File: config.mk
export PLATFORM = ihp-sg13g2
export DESIGN_NAME = evm_booth_scheduler
export DESIGN_NICKNAME = d
export VERILOG_FILES = /design/src/rtl/evm_pkg.sv /design/src/rtl/evm_rr_arbiter.sv /design/src/rtl/evm_booth_scheduler.sv
export SDC_FILE = /design/constraint.sdc
export NUM_CORES = 1
export LEC_CHECK = 0
export ABC_AREA = 1
export BUFFER_PORTS_ARGS = -buffer_cell sg13g2_buf_2
export CAP_MARGIN = 0
export CORE_ASPECT_RATIO = 0.6
export CORE_MARGIN = 35
export CORE_UTILIZATION = 47
export DETAILED_ROUTE_END_ITERATION = 6
export PLACE_DENSITY = 0.79
export SETUP_SLACK_MARGIN = 0.3
export SKIP_CTS_REPAIR_TIMING = 1
export SYNTH_ARGS = -nofsm -noshare
export SYNTH_HDL_FRONTEND = slang
export SYNTH_SLANG_ARGS = --single-unit
File: constraint.sdc
create_clock -name clk -period 1.2 [get_ports clk]
set_input_delay 0.18 -clock clk [delete_from_list [all_inputs] [get_ports clk]]
set_output_delay 0.18 -clock clk [all_outputs]
set_load 0.03 [all_outputs]
File: src/rtl/evm_pkg.sv
// Shared types and constants for the EVM booth scheduler.
// Holds the scheduler state encoding and the 2-bit candidate vote codes.
package evm_pkg;

    localparam int STATE_W = 3;
    localparam int VOTE_W  = 2;

    typedef enum logic [STATE_W-1:0] {
        S_IDLE      = 3'd0,
        S_ARB       = 3'd1,
        S_WAIT_VOTE = 3'd2,
        S_READY     = 3'd3,
        S_CAST      = 3'd4,
        S_SETTLE    = 3'd5,
        S_CLOSE     = 3'd6,
        S_DONE      = 3'd7
    } sched_state_e;

    localparam logic [VOTE_W-1:0] VOTE_NONE = 2'b00;
    localparam logic [VOTE_W-1:0] VOTE_C1   = 2'b01;
    localparam logic [VOTE_W-1:0] VOTE_C2   = 2'b10;
    localparam logic [VOTE_W-1:0] VOTE_C3   = 2'b11;

endpackage

File: src/rtl/evm_rr_arbiter.sv
// Combinational round-robin pick: first requester at or after i_ptr, wrapping.
// Produces a one-hot grant plus its index; the pointer register lives in the caller.
module evm_rr_arbiter
    import evm_pkg::*;
#(
    parameter int N     = 4,
    parameter int PTR_W = 2
) (
    input  logic [N-1:0]     i_req,
    input  logic [PTR_W-1:0] i_ptr,
    output logic [N-1:0]     o_grant,
    output logic [PTR_W-1:0] o_idx,
    output logic             o_any
);

    always_comb begin : p_pick
        int w_pos;
        o_grant = '0;
        o_idx   = '0;
        o_any   = 1'b0;
        w_pos   = 0;
        for (int k = 0; k < N; k++) begin
            w_pos = (int'(i_ptr) + k) % N;
            if (!o_any && i_req[w_pos[PTR_W-1:0]]) begin
                o_grant[w_pos[PTR_W-1:0]] = 1'b1;
                o_idx                     = w_pos[PTR_W-1:0];
                o_any                     = 1'b1;
            end
        end
    end

endmodule

File: src/rtl/evm_booth_scheduler.sv
// Shares one evm vote-counting core among NUM_BOOTHS booths via round-robin grants.
// Optional macro EVM_SCHED_TIMEOUT_EN adds a per-grant vote timeout.
module evm_booth_scheduler
    import evm_pkg::*;
#(
    parameter int NUM_BOOTHS     = 4,
    parameter int TIMEOUT_CYCLES = 64,
    parameter int CNT_W          = 7
) (
    input  logic                    clk,
    input  logic                    rst,
    input  logic                    switch_on_evm,
    input  logic                    close_req,
    input  logic [NUM_BOOTHS-1:0]   booth_req,
    input  logic [NUM_BOOTHS-1:0]   booth_vote_valid,
    input  logic [2*NUM_BOOTHS-1:0] booth_vote,
    output logic [NUM_BOOTHS-1:0]   booth_grant,
    output logic [NUM_BOOTHS-1:0]   booth_ack,
    output logic [NUM_BOOTHS-1:0]   booth_reject,
    output logic                    candidate_ready,
    output logic                    vote_candidate_1,
    output logic                    vote_candidate_2,
    output logic                    vote_candidate_3,
    output logic                    voting_session_done,
    output logic [CNT_W-1:0]        voters_served,
    output logic                    sched_busy,
    output logic [STATE_W-1:0]      dbg_state
);

    localparam int PTR_W = $clog2(NUM_BOOTHS);

    sched_state_e            r_state;
    logic [PTR_W-1:0]        r_ptr;
    logic [PTR_W-1:0]        r_gidx;
    logic [NUM_BOOTHS-1:0]   r_grant;
    logic [VOTE_W-1:0]       r_code;
    logic [NUM_BOOTHS-1:0]   r_reject;
    logic [CNT_W-1:0]        r_voters;

    logic [NUM_BOOTHS-1:0]   w_arb_grant;
    logic [PTR_W-1:0]        w_arb_idx;
    logic                    w_arb_any;
    logic                    w_valid;
    logic [VOTE_W-1:0]       w_code;
    logic [PTR_W-1:0]        w_next_ptr;
    logic                    w_saturated;

`ifdef EVM_SCHED_TIMEOUT_EN
    localparam int TO_W = $clog2(TIMEOUT_CYCLES);
    logic [TO_W-1:0]         r_to_cnt;
`endif

    evm_rr_arbiter #(.N(NUM_BOOTHS), .PTR_W(PTR_W)) u_arb (
        .i_req   (booth_req),
        .i_ptr   (r_ptr),
        .o_grant (w_arb_grant),
        .o_idx   (w_arb_idx),
        .o_any   (w_arb_any)
    );

    // Only the granted booth's valid bit and code are ever looked at.
    assign w_valid     = booth_vote_valid[r_gidx];
    assign w_code      = booth_vote[{r_gidx, 1'b0} +: VOTE_W];
    assign w_next_ptr  = (r_gidx == PTR_W'(NUM_BOOTHS - 1)) ? '0 : r_gidx + 1'b1;
    assign w_saturated = (r_voters == '1);

    always_ff @(posedge clk) begin
        if (!rst || !switch_on_evm) begin
            r_state  <= S_IDLE;
            r_ptr    <= '0;
            r_gidx   <= '0;
            r_grant  <= '0;
            r_code   <= VOTE_NONE;
            r_reject <= '0;
            r_voters <= '0;
`ifdef EVM_SCHED_TIMEOUT_EN
            r_to_cnt <= '0;
`endif
        end else begin
            r_reject <= '0;
            case (r_state)
                S_IDLE: r_state <= S_ARB;
                S_ARB: begin
                    if (close_req) begin
                        r_state <= S_CLOSE;
                    end else if (!w_saturated && w_arb_any) begin
                        r_grant  <= w_arb_grant;
                        r_gidx   <= w_arb_idx;
                        r_state  <= S_WAIT_VOTE;
`ifdef EVM_SCHED_TIMEOUT_EN
                        r_to_cnt <= '0;
`endif
                    end
                end
                S_WAIT_VOTE: begin
                    if (w_valid) begin
                        if (w_code == VOTE_NONE) begin
                            r_reject <= r_grant;
                            r_ptr    <= w_next_ptr;
                            r_state  <= S_ARB;
                        end else begin
                            r_code  <= w_code;
                            r_state <= S_READY;
                        end
                    end
`ifdef EVM_SCHED_TIMEOUT_EN
                    else if (r_to_cnt == TO_W'(TIMEOUT_CYCLES - 1)) begin
                        r_reject <= r_grant;
                        r_ptr    <= w_next_ptr;
                        r_state  <= S_ARB;
                    end else begin
                        r_to_cnt <= r_to_cnt + 1'b1;
                    end
`endif
                end
                S_READY:  r_state <= S_CAST;
                S_CAST:   r_state <= S_SETTLE;
                S_SETTLE: begin
                    r_voters <= r_voters + 1'b1;
                    r_ptr    <= w_next_ptr;
                    r_state  <= S_ARB;
                end
                S_CLOSE:  r_state <= S_DONE;
                S_DONE:   r_state <= S_DONE;
                default:  r_state <= S_IDLE;
            endcase
        end
    end

    // Core-facing strobes are pure state decodes, so ready and vote never overlap.
    assign booth_grant         = (r_state == S_WAIT_VOTE) ? r_grant : '0;
    assign booth_ack           = (r_state == S_SETTLE) ? r_grant : '0;
    assign booth_reject        = r_reject;
    assign candidate_ready     = (r_state == S_READY);
    assign vote_candidate_1    = (r_state == S_CAST) && (r_code == VOTE_C1);
    assign vote_candidate_2    = (r_state == S_CAST) && (r_code == VOTE_C2);
    assign vote_candidate_3    = (r_state == S_CAST) && (r_code == VOTE_C3);
    assign voting_session_done = (r_state == S_CLOSE);
    assign voters_served       = r_voters;
    assign sched_busy          = (r_state != S_IDLE) && (r_state != S_ARB) && (r_state != S_DONE);
    assign dbg_state           = r_state;

endmodule

File: ihp-sg13g2_excerpts/config.mk
# Some lines of ihp-sg13g2/config.mk
# The design's config.mk overrides what is set with ?=.
export DONT_USE_CELLS += \
sg13g2_lgcp_1 \
sg13g2_sighold \
sg13g2_slgcp_1 \
sg13g2_dfrbp_2
export IO_PLACER_V ?= Metal2
export IO_PLACER_H ?= Metal3
export CORE_MARGIN ?= 17.5
export PLACE_DENSITY ?= 0.65
export MIN_ROUTING_LAYER    ?= Metal2
export MAX_ROUTING_LAYER    ?= Metal5
File: ihp-sg13g2_excerpts/tech.lef
# Some lines of ihp-sg13g2/lef/sg13g2_tech.lef
LAYER Metal1
  TYPE ROUTING ;
  DIRECTION HORIZONTAL ;
  PITCH 0.42 ;
  WIDTH 0.16 ;
END Metal1
LAYER Metal2
  TYPE ROUTING ;
  DIRECTION VERTICAL ;
  PITCH 0.48 ;
  WIDTH 0.20 ;
END Metal2
LAYER Metal3
  TYPE ROUTING ;
  DIRECTION HORIZONTAL ;
  PITCH 0.42 ;
  WIDTH 0.20 ;
END Metal3
LAYER Metal4
  TYPE ROUTING ;
  DIRECTION VERTICAL ;
  PITCH 0.48 ;
  WIDTH 0.20 ;
END Metal4
LAYER Metal5
  TYPE ROUTING ;
  DIRECTION HORIZONTAL ;
  PITCH 0.42 ;
  WIDTH 0.20 ;
END Metal5
# Some lines of ihp-sg13g2/lef/sg13g2_stdcell.lef
SITE CoreSite
  CLASS CORE ;
  SIZE 0.48 BY 3.78 ;
END CoreSite
File: ihp-sg13g2_excerpts/setRC.tcl
# Some lines of ihp-sg13g2/setRC.tcl
# kohm/um and pF/um, for estimates until the routed wires are extracted.
set_layer_rc -layer Metal2 -resistance 2.53519E-03 -capacitance 1.69121E-04
set_layer_rc -layer Metal3 -resistance 1.54329E-03 -capacitance 1.82832E-04
set_layer_rc -layer Metal4 -resistance 6.31424E-04 -capacitance 1.66454E-04
set_layer_rc -layer Metal5 -resistance 6.84051E-04 -capacitance 8.57431E-05
set_wire_rc -signal -resistance 2.07259E-03 -capacitance 1.73072E-04
set_wire_rc -clock -resistance 2.48603E-03 -capacitance 1.44812E-04
File: ihp-sg13g2_excerpts/cells.lib
/* Parts of the Liberty data used for synthesis and timing (excerpt, values as in the source). It
   holds, for a selection of cell families, the type with the most total area after synthesis of the
   first run. It also covers part of the worst setup path after synthesis of the first run. Delay
   tables are given for some arcs of that path. Other cells, attributes and tables are omitted. */
/* ihp-sg13g2/lib/sg13g2_stdcell_typ_1p20V_25C.lib */
library (sg13g2_stdcell_typ_1p20V_25C) {
  delay_model : table_lookup;
  capacitive_load_unit (1,pf);
  leakage_power_unit : "1pW";
  time_unit : "1ns";
  voltage_unit : "1V";
  nom_temperature : 25;
  nom_voltage : 1.2;
  operating_conditions (sg13g2_stdcell_typ_1p20V_25C) {
    process : 1;
    temperature : 25;
    voltage : 1.2;
  }
  lu_table_template (TIMING_DELAY_7x7ds1) {
    variable_1 : input_net_transition;
    variable_2 : total_output_net_capacitance;
  }
  cell (sg13g2_a21oi_1) {
    area : 9.072;
    cell_leakage_power : 114.477;
    pin (Y) {
      direction : "output";
      function : "!((A1*A2)+B1)";
    }
    pin (A1) {
      direction : "input";
      capacitance : 0.00301392;
      rise_capacitance : 0.00298592;
      fall_capacitance : 0.00304192;
    }
    pin (A2) {
      direction : "input";
      capacitance : 0.00304949;
      rise_capacitance : 0.00309582;
      fall_capacitance : 0.00300316;
    }
    pin (B1) {
      direction : "input";
      capacitance : 0.00287829;
      rise_capacitance : 0.0029488;
      fall_capacitance : 0.00280779;
    }
  }
  cell (sg13g2_buf_8) {
    area : 23.5872;
    pin (X) {
      direction : "output";
      function : "A";
      timing () {
        related_pin : "A";
        timing_sense : positive_unate;
        timing_type : combinational;
        cell_rise (TIMING_DELAY_7x7ds1) {
          index_1 ("0.0186, 0.0966, 0.174, 0.3294, 0.6408, 1.263, 2.5074");
          index_2 ("0.001, 0.1872, 0.312, 0.5184, 0.864, 1.44, 2.4");
          values ( \
            "0.0558704, 0.128711, 0.172578, 0.244419, 0.365035, 0.565099, 0.898737", \
            "0.0936785, 0.167695, 0.211413, 0.283443, 0.403843, 0.604508, 0.938082", \
            "0.118276, 0.194256, 0.23788, 0.309986, 0.430223, 0.630608, 0.964049", \
            "0.153844, 0.234287, 0.277558, 0.348997, 0.468887, 0.668695, 1.00243", \
            "0.202884, 0.292883, 0.335451, 0.406911, 0.526009, 0.725633, 1.05896", \
            "0.269509, 0.377137, 0.419155, 0.489546, 0.608051, 0.806617, 1.13888", \
            "0.359444, 0.487487, 0.536873, 0.606497, 0.725066, 0.923544, 1.25452" \
          );
        }
      }
    }
    pin (A) {
      direction : "input";
      capacitance : 0.00856578;
      rise_capacitance : 0.00870885;
      fall_capacitance : 0.00842272;
    }
  }
  cell (sg13g2_dfrbpq_1) {
    area : 48.9888;
    cell_leakage_power : 510.516;
    pin (Q) {
      direction : "output";
      function : "IQ";
    }
    pin (CLK) {
      direction : "input";
      capacitance : 0.00276968;
      rise_capacitance : 0.00296935;
      fall_capacitance : 0.00253673;
    }
    pin (D) {
      direction : "input";
      capacitance : 0.00141962;
      rise_capacitance : 0.00140953;
      fall_capacitance : 0.00142972;
    }
    pin (RESET_B) {
      direction : "input";
      capacitance : 0.00508666;
      rise_capacitance : 0.00509659;
      fall_capacitance : 0.00507838;
    }
    ff (IQ,IQN) {
      clear : "RESET_B'";
      clocked_on : "CLK";
      next_state : "D";
    }
  }
  cell (sg13g2_inv_1) {
    area : 5.4432;
    cell_leakage_power : 63.0032;
    pin (Y) {
      direction : "output";
      function : "!(A)";
    }
    pin (A) {
      direction : "input";
      capacitance : 0.00286745;
      rise_capacitance : 0.0029192;
      fall_capacitance : 0.00281571;
    }
  }
  cell (sg13g2_nand2_1) {
    area : 7.2576;
    cell_leakage_power : 81.2456;
    pin (Y) {
      direction : "output";
      function : "!(A*B)";
    }
    pin (A) {
      direction : "input";
      capacitance : 0.00288593;
      rise_capacitance : 0.00292764;
      fall_capacitance : 0.00284422;
    }
    pin (B) {
      direction : "input";
      capacitance : 0.00297812;
      rise_capacitance : 0.00309603;
      fall_capacitance : 0.0028602;
    }
  }
  cell (sg13g2_nor2_1) {
    area : 7.2576;
    cell_leakage_power : 82.9235;
    pin (Y) {
      direction : "output";
      function : "!(A+B)";
    }
    pin (A) {
      direction : "input";
      capacitance : 0.00304068;
      rise_capacitance : 0.00301218;
      fall_capacitance : 0.00306918;
    }
    pin (B) {
      direction : "input";
      capacitance : 0.00291906;
      rise_capacitance : 0.00299277;
      fall_capacitance : 0.00284534;
    }
  }
  cell (sg13g2_nor3_2) {
    area : 16.3296;
    pin (Y) {
      direction : "output";
      function : "!(A+B+C)";
      timing () {
        related_pin : "C";
        timing_sense : negative_unate;
        timing_type : combinational;
        cell_rise (TIMING_DELAY_7x7ds1) {
          index_1 ("0.0186, 0.0966, 0.174, 0.3294, 0.6408, 1.263, 2.5074");
          index_2 ("0.001, 0.0468, 0.078, 0.1296, 0.216, 0.36, 0.6");
          values ( \
            "0.0462979, 0.253526, 0.390759, 0.617562, 0.997037, 1.62928, 2.68308", \
            "0.0695274, 0.282839, 0.420789, 0.648393, 1.02916, 1.66096, 2.71514", \
            "0.0837911, 0.313448, 0.451341, 0.678827, 1.05892, 1.69223, 2.74592", \
            "0.103388, 0.372808, 0.514885, 0.74282, 1.1224, 1.75539, 2.80949", \
            "0.131708, 0.469908, 0.631673, 0.872589, 1.25616, 1.88833, 2.94145", \
            "0.171893, 0.606864, 0.806901, 1.08925, 1.50625, 2.1514, 3.20189", \
            "0.229713, 0.794729, 1.05377, 1.40776, 1.91268, 2.63493, 3.73142" \
          );
        }
      }
    }
    pin (A) {
      direction : "input";
      capacitance : 0.00575969;
      rise_capacitance : 0.00569391;
      fall_capacitance : 0.00582547;
    }
    pin (B) {
      direction : "input";
      capacitance : 0.0057518;
      rise_capacitance : 0.00575015;
      fall_capacitance : 0.00575344;
    }
    pin (C) {
      direction : "input";
      capacitance : 0.00557185;
      rise_capacitance : 0.00574315;
      fall_capacitance : 0.00540054;
    }
  }
}
# After elaboration in Yosys (flattened, before gate mapping)
# Index checks and enable logic that the tools add are counted.
# Widths: inputs -> output; s select.
[word_totals]
in_bits = 20
out_inout_bits = 28
elab_cells = 118
regBits = 24
[classes]
reduce_logical = 31
n_eq_ne = 17
n_mux = 41
bitwise = 7
shift = 1
n_addsub = 5
order_cmp = 9
[ops]
columns = ["operator", "count"]
rows = [
  ["$mux 4", 6],
  ["$pmux 3 s6", 1],
  ["$mux 2", 8],
  ["$lt 2x3->1 const B", 5],
  ["$logic_and 1x1->1", 13],
  ["$mux 1", 13],
  ["$eq 3x3->1 const B", 4],
  ["$or 4x4->4", 3],
  ["$bmux 1 s2", 5],
  ["$mux 3", 3],
  ["$reduce_and 3->1", 3],
  ["$demux 1 s2", 4],
  ["$ge 2x1->1 const B", 4],
  ["$shiftx 8x4->2", 1],
  ["$add 7x1->7 const B", 1],
  ["$eq 7x7->1 const B", 1],
  ["$eq 2x2->1 const B", 3],
  ["$eq 3x2->1 const B", 2],
  ["$logic_not 1->1", 6],
  ["$ne 3x3->1 const B", 2],
  ["$add 2x1->2 const B", 2],
  ["$add 2x2->2 const B", 2],
  ["$ne 2x2->1 const B", 2],
  ["$not 1->1", 4],
  ["12 further kinds", 13],
]

# Logic depth before layout (Yosys ltp)
# Gate-level depths: netlist of the first run.
[logic_depth]
depth_word = 16
ltp_mapped = 12
mapped_depth_nobuf = 10

# Cells and area by module
# Synthesis of the first run repeated with hierarchy kept, for this count alone.
[unflattened]
hier_cells = 265
area_unflattened_um2 = 3331.2
[modules_own_cells]
columns = ["mod", "seq_area_each_um2", "area_each_um2", "n_inst", "cells_per_inst"]
rows = [
  ["evm_booth_scheduler", 1175.7, 2449.4, 1, 175],
  ["evm_rr_arbiter", 0.0, 881.8, 1, 90],
]

# Worst setup path after synthesis of the first run
# Ideal clock, no wire load.
[synth_timing]
path_kind = "register to register"
start = "register r_state[0] (netlist: dbg_state[0])"
end = "register r_gidx[1]"
path_stages_with_launch = 10
setup_time_ns = 0.123
required_time_ns = 1.077
setup_slack_ns = 0.110
n_path_buf = 1
period_less_slack_ns = 1.090
arrival_time_ns = 0.967
cell_sequence = "dfrbpq_1 inv_2 nor2_2 inv_1 nor3_2 nor2b_2 buf_8 nand2_1 nor2_1 a21oi_1"
[synth_via]
elab_chain_len = 2
[synth_lines]
columns = ["element", "line", "source"]
rows = [
  ["start, declared", "evm_booth_scheduler.sv:32", "sched_state_e r_state;"],
  ["start signal, assigned", "evm_booth_scheduler.sv:69", "r_state <= S_IDLE;"],
  ["start signal, assigned", "evm_booth_scheduler.sv:82", "S_IDLE: r_state <= S_ARB;"],
  ["start signal, assigned", "evm_booth_scheduler.sv:85", "r_state <= S_CLOSE;"],
  ["$eq 3x1->1", "evm_booth_scheduler.sv:81", "case (r_state)"],
  ["$reduce_and 3->1 (no line)", "--", ""],
  ["end signal, assigned", "evm_booth_scheduler.sv:88", "r_gidx <= w_arb_idx;"],
  ["end, declared", "evm_booth_scheduler.sv:34", "logic [PTR_W-1:0] r_gidx;"],
]
# Every way passes these cells.
# A chain may end at the register's enable or synchronous reset.

# Final worst setup path of the first run
[layout_timing]
start = "register r_ptr[0]"
end = "register r_grant[1]"
[layout_via]
elab_chain_len = 14
elab_cells_between_ends = 50
cone_classes = "add/sub: 3; order compare: 8; mux: 24; bitwise: 3; reduce/logical: 12"
[layout_lines]
columns = ["element", "line", "source"]
rows = [
  ["start, declared", "evm_booth_scheduler.sv:33", "logic [PTR_W-1:0] r_ptr;"],
  ["start signal, assigned", "evm_booth_scheduler.sv:99", "r_ptr <= w_next_ptr;"],
  ["start signal, assigned", "evm_booth_scheduler.sv:120", "r_ptr <= w_next_ptr;"],
  ["parallel branches: the longest is 14 deep, another holds $lt 2x3->1", "--", ""],
  ["end signal, assigned", "evm_booth_scheduler.sv:87", "r_grant <= w_arb_grant;"],
  ["end, declared", "evm_booth_scheduler.sv:35", "logic [NUM_BOOTHS-1:0] r_grant;"],
]
# Parallel ways; which one is timed is not known. The select of a mux whose other input is x is not followed.

# Use of the excerpt's cells after synthesis of the first run
[synth_cell_usage]
columns = ["lib_cell", "count", "area_um2"]
rows = [
  ["dfrbpq_1", 24, 1175.7],
  ["nand2_1", 81, 587.9],
  ["nor2_1", 36, 261.3],
  ["inv_1", 23, 125.2],
  ["a21oi_1", 12, 108.9],
  ["buf_8", 3, 70.8],
  ["nor3_2", 2, 32.7],
  ["types not in the excerpt (17)", 83, 829.2],
  ["all cells", 264, 3191.5],
]

# Slew, load and delay along the worst setup path after synthesis of the first run
# Ideal clock, no wire load.
[synth_path_start]
path_kind = "register to register"
launch_clock_arrival_ns = 0.0000
[synth_arcs]
columns = ["lib_cell", "arc", "edge_in_out", "input_slew_ns", "load_pF", "cell_delay_ns"]
rows = [
  ["dfrbpq_1", "CLK->Q", "rise->rise", 0.0000, 0.0506, 0.2881],
  ["inv_2", "A->Y", "rise->fall", 0.2122, 0.0109, 0.0710],
  ["nor2_2", "B->Y", "fall->rise", 0.0526, 0.0094, 0.0677],
  ["inv_1", "A->Y", "rise->fall", 0.0706, 0.0084, 0.0562],
  ["nor3_2", "C->Y", "fall->rise", 0.0415, 0.0121, 0.1038],
  ["nor2b_2", "B_N->Y", "rise->rise", 0.1195, 0.0087, 0.1469],
  ["buf_8", "A->X", "rise->rise", 0.0578, 0.0330, 0.0875],
  ["nand2_1", "A->Y", "rise->fall", 0.0315, 0.0028, 0.0419],
  ["nor2_1", "B->Y", "fall->rise", 0.0334, 0.0030, 0.0518],
  ["a21oi_1", "A1->Y", "rise->fall", 0.0462, 0.0014, 0.0517],
]
[synth_path_end]
arrival_time_ns = 0.9666
required_time_ns = 1.0770
setup_slack_ns = 0.1104

==> results of run 1 <==
-- logic make-up (layout without fill, tap and decap cells) --
logic type,count (synthesis),after routing,share of synthesized area (%)
AOI/OAI and AO/OA,22,22,6.367
DFF,24,24,36.84
other,1,24,0.2274
buffers and inverters,35,132,9.608
xor gates and xnor gates,2,2,0.9096
and+or+nand+nor,180,180,46.05
-- layer usage --
layer   vias up  track usage (%)  wire, um
Metal1     1067                -         -
Metal3      108            8.699      4422
Metal5        -                0        11
Metal4        4                0       666
Metal2      938            8.369      4308
-- placed cells by master (no fill, tap or decap) --
cell type | netlist | final
nand2_1 | 81 | 55
o21ai_1 | 9 | 9
nor2_2 | 5 | 27
a21oi_2 | 0 | 5
dfrbpq_1 | 24 | 14
a21o_1 | 1 | 1
nor2b_2 | 1 | 3
inv_1 | 23 | 17
inv_2 | 5 | 6
nand2_2 | 8 | 34
nor2b_1 | 3 | 1
tiehi | 1 | 24
buf_1 | 1 | 39
buf_2 | 0 | 39
nand3_1 | 22 | 22
nand4_1 | 4 | 4
buf_8 | 3 | 19
nor2_1 | 36 | 14
inv_4 | 2 | 7
nor3_2 | 2 | 9
xnor2_1 | 2 | 2
nor3_1 | 13 | 6
dfrbpq_2 | 0 | 10
and2_2 | 0 | 2
buf_4 | 0 | 5
nand2b_1 | 3 | 3
a21oi_1 | 12 | 7
-- registers in the layout, summed over array words and instances (netlist names) --
signal,flops
booth_reject,4
dbg_state,3
r_code,2
r_gidx,2
r_grant,4
r_ptr,2
voters_served,7
-- per-stage QoR --
step / hold slack, ns / cell area (um^2)
detailed placement: 0.3073 / 3794
finish: 0.1984 / 4703
floorplan: 0.2912 / 3415
global placement: 0.3058 / 3794
CTS: 0.1967 / 3888
global route: 0.2118 / 4703
-- area by class of cell --
| cell class | count | area share [%] |
|---|---|---|
| clock buffers | 8 | 2.006 |
| flip-flops and latches | 24 | 25.39 |
| tie cells | 24 | 3.704 |
| multi-input cells | 204 | 41.78 |
| repair buffers | 94 | 22.61 |
| inverters | 30 | 4.514 |
-- power by group --
group	switching [mW]	internal, mW
logic	0.141	0.0862
registers	0.0107	1.09
clock network	0.189	0.182
-- critical path, cell delays in order (launching register included) --
cell	delay, ns
dfrbpq_2	0.24
buf_8	0.10
nand2_1	0.08
nand2_1	0.08
nand2_2	0.08
nor2_2	0.13
nand3_1	0.14
nand2_1	0.07
nor2_1	0.04
a21oi_1	0.06
-- how the worst max path moves through the flow --
stage / start / endpoint / slack (ns) / cells after the start
5_1_grt: r_ptr[0] / r_grant[0] / -0.03 / 9
3_3_place_gp: r_ptr[0] / r_grant[3] / 0.11 / 8
2_1_floorplan: dbg_state[0] / r_gidx[1] / 0.20 / 9
6_report: r_ptr[0] / r_grant[1] / 0.06 / 9
3_5_place_dp: r_ptr[0] / r_gidx[0] / 0.08 / 9
4_1_cts: dbg_state[2] / booth_ack[1] / 0.05 / 5
==> metrics.txt, run 1 <==
CTS Buf Count 5; I/O pins 48; period utilization 94.85%; largest cells by area after synthesis dfrbpq_1 (37%), nand2_1 (18%), nor2_1 (8.2%); R2R setup slack 0.06 ns; clk_skew 0.008832 ns; reg-to-reg endpoint r_grant[1]; Syn Inst Count 264; first-pass GRT wire length 11.79 mm; Synth Flop Type dfrbpq_1; initial drt markers 150; H-Tree Depth 2; WHS Path Cells 3; vias in the first global route 1,920; worst setup margin 0.06174 ns; HP Class in -> reg; area of the multi-input gates 1965 um^2; # Taps 0; global route total overflow 0; top post-synthesis cells by count nand2_1 (81), nor2_1 (36), dfrbpq_1 (24); final hold violations 0; Setup CP Type reg -> reg; Die Y 133.8 um; # rows 16; Tmin final 1.138 ns; max-fanout violation count 0; largest net degree at the start of global routing 9; CP Max Fanout 7; Pins Over Slew Limit 0; sequential share of the synthesized area 36.84%; Clock transition at path regs 0.05 ns; core area 6416 um^2; fillers 306; Root Buffer buf_4; worst hold start close_req; Pwr Density 361.9 nW/um^2; DP HPWL 6.539 mm; antenna cells 0; Pre-Repair DR Iteration Count 4; via/cell ratio 5.513; final setup fails 0; static leakage 142.1 nW; Max Cap Viol 0; cell with the most instances after synthesis nand2_1; ANT nets after route 0; Post-Syn Area 3192 um^2; Least-Margin Pin Slew 0.1715 ns; layout net count 403; clk sinks 24; Yosys reg bits 24; crit path launch type register; TNS Setup 0 ns; status finished, final reports clean; gr usage total 4.288%; clk buf depth 2; die width 176.4 um; Total Power 1.702 mW; gpl congestion 0.5737; initial antenna violation count 0; R2R Path Start r_ptr[0]; Synth warnings 1; post-synth top area cell dfrbpq_1; Hold Path Sink dbg_state[2]; PortBufs 47; Routed WL 9.408 mm; Synth top area share 36.84%; Initial Util 49.75%; reg2reg path depth 9; CTS tree done; Inst Count DP 339; wire length per cell 24.50 um; via count 2,117; Slew HR 93.16%; Critical Path RT 1.27 ns; DIE AREA 23,610 um^2; Netlist cell types 24; Worst-Skew Late Latency 0.20 ns; CP endpoint kind register; syn avg cell area 12.09 um^2; worst vdd ir 6.652 mV; share of post-route cells with drive strength above 1 43.23%; Final Util 73.30%; pre-CTS setup slack 0.07695 ns; fmax 0.8785 GHz; Layout Cells excl Fill 384; Arr. time, crit path 1.21 ns; P&R area growth vs syn 47.36%; unrepaired setup endpoints after global routing yes; DRC 0; register area 1194 um^2
Power figures use the tool's default switching activity.
==> run 2: changes to the inputs <==
- CTS_BUF_LIST: unset -> sg13g2_buf_8
==> metrics.txt, run 2 (same netlist as run 1, synthesis figures left out) <==
DP HPWL 6.539 mm; Final Util 74.80%; unrepaired setup endpoints after global routing yes; vias in the first global route 1,930; P&R area growth vs syn 50.37%; ANT nets after route 0; Routed WL 10.32 mm; layout net count 405; Setup CP Type reg -> reg; worst vdd ir 6.181 mV; Die Y 133.8 um; I/O pins 48; PortBufs 47; Post-DP Area 3794 um^2; static leakage 140.2 nW; wire length per cell 26.74 um; # Taps 0; post-route cell area 4799 um^2; via count 2,257; largest net degree at the start of global routing 9; pre-CTS setup slack 0.07695 ns; first-pass GRT wire length 11.98 mm; CP Max Fanout 7; max FFs per register 7; Worst-Skew Late Latency 0.14 ns; Max Cap Viol 0; max-fanout violation count 0; Pre-Repair DR Iteration Count 4; Critical Path RT 1.22 ns; CP endpoint kind register; gpl congestion 0.5737; gr usage total 4.391%; final hold violations 0; commonest non-fill, non-tap cell in the layout nand2_1; Initial Util 49.75%; CTS Buf Count 5; clk_skew 0.001445 ns; HP Class in -> reg; TNS Setup 0 ns; Slew HR 91.82%; clk sinks 24; initial drt markers 245; clk buf depth 2; wl on Metal2 4.584 mm; Clock transition at path regs 0.03 ns; Pins Over Slew Limit 0; period utilization 99.27%; global route total overflow 0; Metal4 WL post-DR 1.020 mm; antenna cells 0; DIE AREA 23,610 um^2; Metal3 wire length 4.694 mm; Arr. time, crit path 1.21 ns; fmax 0.8394 GHz; status finished, final reports clean; Layout Cells excl Fill 386; worst setup margin 0.008739 ns; crit path launch type register; Tmin final 1.191 ns; CTS tree done; via/cell ratio 5.847; commonest non-fill, non-tap cells in the layout nand2_1 (46), nand2_2 (43), buf_2 (40); Total Power 1.893 mW; initial antenna violation count 0; final setup fails 0; core area 6416 um^2; # rows 16; Hold WS 0.2479 ns; share of post-route cells with drive strength above 1 46.11%; die width 176.4 um; Pwr Density 394.5 nW/um^2; Inst Count DP 339; DRC 0; Root Buffer buf_8; H-Tree Depth 2; Least-Margin Pin Slew 0.2050 ns
-- run 2: cell count changes in the layout (fill, tap and decap cells not counted), sizes merged --
cell / change
buf: -1
inv: +3
-- run 2: critical path, cell delays in order (launching register included) --
cell,delay (ns)
dfrbpq_2,0.23
buf_8,0.10
nand2_1,0.10
nand2_1,0.09
nand2_2,0.09
nor2_2,0.14
nand3_1,0.15
nand2_1,0.07
nor2_1,0.04
a21oi_1,0.06
-- run 2: power breakdown --
part / total (mW) / internal, mW / switching, mW
clock: 0.540 / 0.316 / 0.224
sequential: 1.11 / 1.10 / 0.0106
combinational: 0.245 / 0.0915 / 0.153
-- run 2: cell type report --
type                       instances  area, um^2
inverter                          30       210.5
tie                               24       174.2
sequential                        24        1192
clock buffer                       5       117.9
clock inverter                     3       16.33
multi-input combinational        204        2010
fill                             290        1617
timing repair buffer              96        1078
-- run 2: worst paths after layout --
kind,end,from,depth (start not counted),slack (ns)
max reg2reg,r_grant[1],r_ptr[0],9,0.009
min reg2reg,voters_served[6],voters_served[6],2,0.32
min,dbg_state[2],close_req,3,0.25
max,r_grant[1],r_ptr[0],9,0.009
-- run 2: per-layer routing --
| layer | vias to the layer above | part of all wire, % | track usage (%) |
|---|---|---|---|
| Metal1 | 1071 | - | - |
| Metal2 | 1028 | 44 | 8.743 |
| Metal3 | 152 | 45 | 8.772 |
| Metal4 | 6 | 9.9 | 0 |
| Metal5 | - | 0.19 | 0 |
